<file path="config.mk">
export PLATFORM = ihp-sg13g2
export DESIGN_NAME = ex_muldiv_unit
export DESIGN_NICKNAME = d
export VERILOG_FILES = /design/src/rtl/ex_muldiv_unit.sv
export SDC_FILE = /design/constraint.sdc
export NUM_CORES = 2
export LEC_CHECK = 0
export BUFFER_PORTS_ARGS = -buffer_cell sg13g2_buf_2
export CAP_MARGIN = 25
export CORE_AREA = 25 25 507 510
export DETAILED_ROUTE_END_ITERATION = 16
export DIE_AREA = 0 0 532 535
export PLACE_DENSITY = 0.71
export SYNTH_ARGS = -nofsm -noshare
export SYNTH_HDL_FRONTEND = slang
export SYNTH_SLANG_ARGS = --single-unit
export TNS_END_PERCENT = 5
</file>
<file path="constraint.sdc">
create_clock -name clk_i -period 10.61 [get_ports clk_i]
set_clock_uncertainty 0.05 [all_clocks]
set_input_delay 1.5915 -clock clk_i [delete_from_list [all_inputs] [get_ports clk_i]]
set_output_delay 1.5915 -clock clk_i [all_outputs]
set_load 0.02 [all_outputs]
</file>
<file path="src/rtl/ex_muldiv_unit.sv">
// Purpose : RV32M multiply/divide unit in the EX stage (MUL/MULH/MULHSU/MULHU/DIV/DIVU/REM/REMU).
// Latency : multiply done in cycle 2, divide done in cycle 33, divide special cases done in cycle 1.
// Backpres: busy_o stalls ID/EX and earlier stages while working; flush_i aborts with no done_o.
//
// Ports:
//   clk_i, rst_i        - clock, synchronous active-high reset
//   start_i, flush_i    - M instruction present in EX / pipeline flush (flush wins over start)
//   funct3_i            - operation select, sampled in IDLE only
//   op1_i, op2_i        - forwarded rs1/rs2 operands, sampled in IDLE only
//   busy_o              - combinational stall request
//   done_o              - one-cycle completion pulse
//   result_o            - registered result, held until the next completion
module ex_muldiv_unit (
   input  logic        clk_i,
   input  logic        rst_i,
   input  logic        start_i,
   input  logic        flush_i,
   input  logic [2:0]  funct3_i,
   input  logic [31:0] op1_i,
   input  logic [31:0] op2_i,
   output logic        busy_o,
   output logic        done_o,
   output logic [31:0] result_o
);

   typedef enum logic [1:0] {
      S_IDLE = 2'd0,
      S_MUL  = 2'd1,
      S_DIV  = 2'd2,
      S_DONE = 2'd3
   } state_t;

   state_t      state_q;
   state_t      state_d;

   // Latched operation context
   logic [1:0]  f3_q;        // funct3[1:0]; funct3[2] is implied by the state
   logic [31:0] opa_q;       // MUL: raw op1; DIV: dividend magnitude, shifted into quotient
   logic [31:0] opb_q;       // MUL: raw op2; DIV: divisor magnitude
   logic [31:0] rem_q;       // partial remainder
   logic [4:0]  cnt_q;       // divide iteration counter, 31 down to 0
   logic        neg_quo_q;   // quotient must be negated
   logic        neg_rem_q;   // remainder must be negated

   // ------------------------------------------------------------------
   // Decode of live inputs, only meaningful while in IDLE
   // ------------------------------------------------------------------
   logic        in_signed_div;
   logic        in_op1_neg;
   logic        in_op2_neg;
   logic [31:0] in_mag1;
   logic [31:0] in_mag2;
   logic        div_by_zero;
   logic        div_ovf;
   logic        div_special;
   logic [31:0] special_res;

   always_comb begin
      in_signed_div = ~funct3_i[0];
      in_op1_neg    = in_signed_div & op1_i[31];
      in_op2_neg    = in_signed_div & op2_i[31];
      in_mag1       = in_op1_neg ? (32'd0 - op1_i) : op1_i;
      in_mag2       = in_op2_neg ? (32'd0 - op2_i) : op2_i;
      div_by_zero   = (op2_i == 32'd0);
      div_ovf       = in_signed_div & (op1_i == 32'h8000_0000) & (op2_i == 32'hFFFF_FFFF);
      div_special   = funct3_i[2] & (div_by_zero | div_ovf);
      // funct3[1] selects remainder over quotient
      if (div_by_zero) begin
         special_res = funct3_i[1] ? op1_i : 32'hFFFF_FFFF;
      end else begin
         special_res = funct3_i[1] ? 32'd0 : 32'h8000_0000;
      end
   end

   // ------------------------------------------------------------------
   // Multiply: 33x33 signed product. The product magnitude fits in 64 bits,
   // so a 64-bit modular multiply of the sign-extended operands is exact.
   // ------------------------------------------------------------------
   logic        mul_a_sgn;
   logic        mul_b_sgn;
   logic [63:0] mul_a64;
   logic [63:0] mul_b64;
   logic [63:0] prod;
   logic [31:0] mul_res;

   always_comb begin
      mul_a_sgn = (f3_q != 2'b11);   // MUL, MULH, MULHSU treat op1 as signed
      mul_b_sgn = ~f3_q[1];          // MUL, MULH treat op2 as signed
      mul_a64   = {{32{mul_a_sgn & opa_q[31]}}, opa_q};
      mul_b64   = {{32{mul_b_sgn & opb_q[31]}}, opb_q};
      prod      = mul_a64 * mul_b64;
      mul_res   = (f3_q == 2'b00) ? prod[31:0] : prod[63:32];
   end

   // ------------------------------------------------------------------
   // Divide: one restoring step per cycle on magnitudes
   // ------------------------------------------------------------------
   logic [32:0] div_shift;
   logic        div_fits;
   logic [31:0] rem_nxt;
   logic [31:0] quo_nxt;
   logic [31:0] quo_fin;
   logic [31:0] rem_fin;

   always_comb begin
      div_shift = {rem_q, opa_q[31]};
      div_fits  = (div_shift >= {1'b0, opb_q});
      // When it fits the difference is below the divisor, so 32 bits are exact
      rem_nxt   = div_fits ? (div_shift[31:0] - opb_q) : div_shift[31:0];
      quo_nxt   = {opa_q[30:0], div_fits};
      quo_fin   = neg_quo_q ? (32'd0 - quo_nxt) : quo_nxt;
      rem_fin   = neg_rem_q ? (32'd0 - rem_nxt) : rem_nxt;
   end

   // ------------------------------------------------------------------
   // FSM: state register
   // ------------------------------------------------------------------
   always_ff @(posedge clk_i) begin
      if (rst_i) begin
         state_q <= S_IDLE;
      end else begin
         state_q <= state_d;
      end
   end

   // FSM: next state
   always_comb begin
      state_d = state_q;
      if (flush_i) begin
         state_d = S_IDLE;
      end else begin
         case (state_q)
            S_IDLE: begin
               if (start_i) begin
                  if (!funct3_i[2]) begin
                     state_d = S_MUL;
                  end else if (div_special) begin
                     state_d = S_DONE;
                  end else begin
                     state_d = S_DIV;
                  end
               end
            end
            S_MUL:   state_d = S_DONE;
            S_DIV:   state_d = (cnt_q == 5'd0) ? S_DONE : S_DIV;
            S_DONE:  state_d = S_IDLE;   // start_i deliberately ignored here
            default: state_d = S_IDLE;
         endcase
      end
   end

   // FSM: outputs. busy_o is combinational so ID/EX holds from the first EX cycle.
   always_comb begin
      busy_o = 1'b0;
      done_o = 1'b0;
      if (!flush_i) begin
         case (state_q)
            S_IDLE:  busy_o = start_i;
            S_MUL:   busy_o = 1'b1;
            S_DIV:   busy_o = 1'b1;
            S_DONE:  done_o = 1'b1;
            default: busy_o = 1'b0;
         endcase
      end
   end

   // ------------------------------------------------------------------
   // Datapath registers
   // ------------------------------------------------------------------
   always_ff @(posedge clk_i) begin
      if (rst_i) begin
         f3_q      <= 2'b00;
         opa_q     <= 32'd0;
         opb_q     <= 32'd0;
         rem_q     <= 32'd0;
         cnt_q     <= 5'd0;
         neg_quo_q <= 1'b0;
         neg_rem_q <= 1'b0;
         result_o  <= 32'd0;
      end else if (!flush_i) begin
         case (state_q)
            S_IDLE: begin
               if (start_i) begin
                  f3_q      <= funct3_i[1:0];
                  rem_q     <= 32'd0;
                  cnt_q     <= 5'd31;
                  neg_quo_q <= in_op1_neg ^ in_op2_neg;
                  neg_rem_q <= in_op1_neg;
                  if (funct3_i[2]) begin
                     opa_q <= in_mag1;
                     opb_q <= in_mag2;
                  end else begin
                     opa_q <= op1_i;
                     opb_q <= op2_i;
                  end
                  if (div_special) begin
                     result_o <= special_res;
                  end
               end
            end
            S_MUL: begin
               result_o <= mul_res;
            end
            S_DIV: begin
               opa_q <= quo_nxt;
               rem_q <= rem_nxt;
               if (cnt_q == 5'd0) begin
                  result_o <= f3_q[1] ? rem_fin : quo_fin;
               end else begin
                  cnt_q <= cnt_q - 5'd1;
               end
            end
            default: begin
            end
         endcase
      end
   end

endmodule

</file>
* After elaboration in Yosys (flattened, before gate mapping)
Index checks and enable logic that the tools add are counted.
** Cells by class
- $add $sub $neg :: 6
- Multiply operators :: 1
- Order comparisons :: 1
- Eq/ne operators :: 10
- Mux-type cells :: 32
- Bitwise operators :: 12
- Reductions and logical operators :: 12
** Operator list (count)
- two-way mux 32 bit :: 17
- one-hot mux 32 bit (2 select lines) :: 2
- subtractor 1 x 32 -> 32 bit (first input constant) :: 4
- one-hot mux 32 bit (3 select lines) :: 1
- == test 32 bit (second input constant) :: 2
- multiplier 33 x 33 -> 64 bit :: 1
- >= comparator 33 x 32 -> 1 bit :: 1
- zero test 32 bit :: 1
- subtractor 32 bit :: 1
- two-way mux 5 bit :: 2
- inequality test 2 bit (second input constant) :: 5
- one-hot mux 5 bit (2 select lines) :: 1
- one-hot mux 2 bit (4 select lines) :: 1
- AND 1 bit :: 7
- AND reduction 3 bit :: 2
- zero test 5 bit :: 1
- two-way mux 1 bit :: 5
- AND reduction 5 bit :: 1
- subtractor 5 x 1 -> 5 bit (second input constant) :: 1
- == test 2 bit (second input constant) :: 2
- zero test 2 bit :: 2
- two-way mux 2 bit :: 2
- AND reduction 4 bit :: 1
- OR reduction 2 bit :: 2
- 7 further kinds :: 9
** Storage, ports and cells
- Bits in registers :: 139
- Input port bits :: 71
- Output and inout port bits :: 34
- Word-level logic and storage cells :: 83

* Depth between registers and ports, before layout
- Word-level depth :: 9
- Mapped depth :: 50
- Gate-level depth less buffers :: 33

* Worst setup path before layout
OpenSTA, ideal clock, no wires.
- Path kind :: input-to-reg
- From :: input op2_i[0]
- To :: register result_o[28]
- Data arrival time :: 5051 ps
- Path slack :: 5377 ps
- Stages on the path :: 33
- Buffers on the path :: 3
- Path through :: buf_1 -> nor3_1 -> nor2b_1 -> nor2b_1 -> nor2b_1 -> nor2b_1 -> nand2b_1 -> nor3_1 -> nand2b_1 -> nor3_1 -> nand2b_1 -> nor3_1 -> nand2b_1 -> nor3_1 -> nand2b_1 -> nor3_1 -> nand2b_1 -> nor3_1 -> nand2b_1 -> nor3_1 -> nand2b_1 -> nor3_1 -> nor2b_1 -> nor2_1 -> o21ai_1 -> buf_1 -> nand2_1 -> buf_1 -> a21oi_1 -> o21ai_1 -> a21o_1 -> a221oi_1 -> a221oi_1
** On the way
- Word-level cells in the longest chain between the ends :: 6
- Elaborated cells between the ends (all ways) :: 11
** RTL lines
- start, declared :: line 20 : input logic [31:0] op2_i,
- == test 32 bit :: line 65 : div_ovf = in_signed_div & (op1_i == 32'h8000_0000) & (op2_i == 32'hFFFF_FFFF);
- AND 1 bit :: line 65
- OR 1 bit :: line 66 : div_special = funct3_i[2] & (div_by_zero | div_ovf);
- AND 1 bit :: line 66
- inequality test 2 bit (no line)
- AND reduction 5 bit (no line)
- end signal, assigned :: line 197 : result_o <= special_res;
- end signal, assigned :: line 202 : result_o <= mul_res;
- end signal, assigned :: line 208 : result_o <= f3_q[1] ? rem_fin : quo_fin;
- end, declared :: line 23 : output logic [31:0] result_o
Several ways; a longest one is shown, not always the timed one. The select of a mux whose other input is x is not followed.
A chain may end at the register's enable or synchronous reset.

* Worst setup path after layout
- From :: register opb_q[1]
- To :: register result_o[26]
** On the way
- Word-level cells in the longest chain between the ends :: 7
- Elaborated cells between the ends (all ways) :: 12
** RTL lines
- start, declared :: line 39 : logic [31:0] opb_q;
- start signal, assigned :: line 191 : opb_q <= in_mag2;
- start signal, assigned :: line 194 : opb_q <= op2_i;
- subtractor 32 bit or >= comparator 33 x 32 -> 1 bit (tied branches) :: line 109, 107
- two-way mux 32 bit :: line 109 : rem_nxt = div_fits ? (div_shift[31:0] - opb_q) : div_shift[31:0];
- subtractor 1 x 32 -> 32 bit :: line 112 : rem_fin = neg_rem_q ? (32'd0 - rem_nxt) : rem_nxt;
- two-way mux 32 bit :: line 112
- two-way mux 32 bit :: line 208
- two-way mux 32 bit :: line 207 : if (cnt_q == 5'd0) begin
- one-hot mux 32 bit (3 select lines) * :: line 181 : case (state_q)
Every way passes the cells marked *; elsewhere a longest branch is shown, timed or not. The select of a mux whose other input is x is not followed.

==> summary.md <==
| Metric | Value |
|---|---|
| Design Power | `around 0.0033 W` |
| CP max stage delay | `0.60 ns` |
| Max Cap Violations | `0` |
| Setup WS post-layout | `2.995 ns` |
| Cts repair resizes | `0` |
| Synth Instances | `~12,000` |
| CTS tree | `done` |
| Area of the core | `231,100 um^2` |
| Max-fanout violation count | `2` |
| CP Data Required Time | `10.72 ns` |
| Layout overhead on the synthesized area | `-6.236%` |
| First-pass GRT wire length | `480.5 mm` |
| Top-area cell type share of the netlist area | `0.1963` |
| Register bit count reported by yosys | `139` |
| Sum Neg Setup Slack | `0 ns` |
| Worst-margin pin slew | `0.8353 ns` |
| Post-synthesis xor/xnor area fraction | `0.2654` |
| All-Layer GR Usage | `0.1393` |
| Initial antenna violation count | `7` |
| Critical path's slowest cell | `xnor2_1` |
| Post-DP Area | `119,000 um^2` |
| Most frequent CP cell | `buf_1` |
| Tap cells | `0` |
| # fillers | `14,220` |
| Hold Crit Class | `flip-flop to flip-flop` |
| Post-synthesis compound-gate area fraction | `0.2166` |
| Largest family of logic cells by synthesized area | `simple AND/OR/NAND/NOR gates` |
| Vias per cell | `about 7` |
| CTS sink count | `139` |
| Clock insertion delay at the later pin of the skew report | `about 0.32 ns` |
| Crit path max fanout | `8` |
| Pleak | `between 7000 and 8000 nW` |
| Critical path class | `flip-flop to flip-flop` |
| # port buffers | `104` |
| Die Y | `535 um` |
| RePlAce Congestion | `0.5739` |
| Number of global-route vias before repair | `70,120` |
| Num ports | `105` |
| Total congestion overflow | `0` |
| Placed wire-length estimate | `roughly 280 mm` |
| Synth warn | `1` |
| Die footprint | `~280,000 um^2` |
| Maximum level of the CTS H-tree | `5` |
| Clock slew at reported path FFs | `0.02 ns` |
| Footprint of the multi-input gates | `between 100,000 and 150,000 um^2` |
| Fmax | `0.1313 GHz` |
| Worst hold start | `result_o[29]` |
| Die width | `532 um` |
| Routed Antenna Nets | `0` |
| Num CTS Buffers | `49` |
| Final Hold Viols | `0` |
| DRC violations left | `0` |
| Area leader, netlist | `xnor2_1` |
| Starting Density | `0.5600` |
| Final Cell Area | `about 120,000 um^2` |
| Detailed Route Iter0 Violations | `6,628` |
| Reg area | `6809 um^2` |
| Fin. max-slew vios | `0` |
| FP Rows | `127` |
| DR vias | `77,680` |
| Wire per inst | `28.12 um` |
| Startpoint types | `flip-flop` |
| DP Cell Count | `11,360` |
| Mux contribution to synthesized area | `0.005763` |
| Place WS | `roughly 3 ns` |
| Mapped cell area | `129,400 um^2` |
| Commonest non-fill, non-tap cell in the layout | `xnor2_1` |
| Post-route insts no fill | `11,430` |
| DRT Pass-1 Iters | `6` |
| Min Clock Period, post-route | `7.615 ns` |
| Largest buffer count on any clock path | `3` |
| Crit path from | `opb_q[1]` |
| Drt total wl | `321.4 mm` |
| Final Setup Violations | `0` |
| Final period utilization | `0.7178` |
| Status | `finished with violations` |
| Nets@finish | `between 10,000 and 15,000` |
| Pwr Density | `26.91 nW/um^2` |
| Synth top area cells | `xnor2_1 (20%), nand2_1 (9.8%), o21ai_1 (8.0%)` |
| Most used flip-flop cell after synthesis | `dfrbpq_1` |
| Layout cell share with drive strength beyond 1 | `0.02048` |
| Post-CTS Setup Inserts | `0` |
| CTS root buffer | `buf_16` |
| Commonest cells after routing, fill and taps aside | `xnor2_1 (1,750), nand2_1 (1,746), o21ai_1 (1,143)` |
| Syn Area/Cell | `10.99 um^2` |
| Sequential fraction of the synthesis area | `0.05262` |
| Hold-fix buffers, CTS | `0` |
| Maximum VDD drop | `0.002485 V` |
| Simple-gate share of the synthesized area | `0.3034` |
| Reg2reg setup slack | `2.99 ns` |
| Worst EP arrival | `~7.7 ns` |
| Max-slew headroom | `0.6669` |
| Largest net degree at the start of global routing | `17` |
| Failing checks | `fanout limit` |
| Netlist cell types | `41` |
| RSZ-0062 raised after global routing | `no` |
| FF-to-FF Start | `opb_q[1]` |
| Type of destination of the critical path | `flip-flop` |
## report_power, final
part	total (W)	switching [W]	internal [W]
clock	0.000932	0.000255	0.000672
combinational	0.00157	0.00105	0.000522
sequential	0.000760	0.0000259	0.000734
total	0.00327	0.00133	0.00193
## stage by stage
stage / util / hold WS (ns)
after floorplan: - / 0.2333
after global placement: 0.5151 / 0.2280
after detailed placement: 0.5151 / 0.2339
after CTS: 0.5250 / 0.2398
after global routing: 0.5250 / 0.2557
final: 0.5251 / 0.2356
## critical path, delay by kind of cell, from the launching register on
| kind | cells | cell delay, ns |
|---|---|---|
| AOI/OAI and AO/OA | 15 | 2.86 |
| buffers and inverters | 8 | 1.81 |
| and+or+nand+nor | 11 | 1.57 |
| xor gates and xnor gates | 4 | 0.99 |
| DFF | 1 | 0.19 |
## cells by family after synthesis
logic type / after synthesis
xor+xnor: 2366
flops: 139
mux: 41
buf+inv: 1815
simple gates: 4625
other cells: 1
compound gates: 2793
## routing by layer
layer   vias to the layer above  GRT usage  wire (um)
Metal5                        -  0.0003801       1238
Metal4                       86    0.01414      32220
Metal3                     4094     0.2306     145300
Metal2                    35430     0.3207     142700
Metal1                    38070          -          -
## synth_stat cells (14+ instances only)
library cell  count
nand2b_1        240
nand2_2          21
a21oi_1         796
nand4_1         324
and4_1           46
xnor2_1        1750
nand3b_1         36
or2_1           219
a221oi_1        145
buf_4           177
nor2_1          894
nand3_1         236
buf_8           282
mux2_1           40
a21o_1          309
o21ai_1        1143
nor4_2           14
inv_1           282
or3_1           106
dfrbpq_1        139
a21oi_2          16
and2_1          265
nor3_1          185
and3_1           86
buf_1           837
nand2_1        1746
nor2b_1         131
buf_2           200
nor4_1           43
buf_16           34
a22oi_1         382
xor2_1          616
## state kept, by name, summed over array words and instances (netlist names)
signal,count
result_o,32
opb_q,32
f3_q,2
opa_q,32
rem_q,32
state_q,2
neg_quo_q,1
cnt_q,5
neg_rem_q,1
## path summary, 6_finish.rpt
kind | to | cells past startpoint
min reg2reg | result_o[29] | 2
max | result_o[26] | 38
max reg2reg | result_o[26] | 38
min | result_o[29] | 2
## area by class of cell
| class | count | share of cell area |
|---|---|---|
| tie cells | 139 | 0.008313 |
| diodes | 4 | 0.0001794 |
| inverters | 285 | 0.01283 |
| flip-flops and latches | 139 | 0.05611 |
| multi-input cells | 9825 | 0.8438 |
| repair buffers | 976 | 0.05996 |
| clock inverters | 11 | 0.0004934 |
| clock buffers | 49 | 0.01832 |
Power figures use the tool's default switching activity.
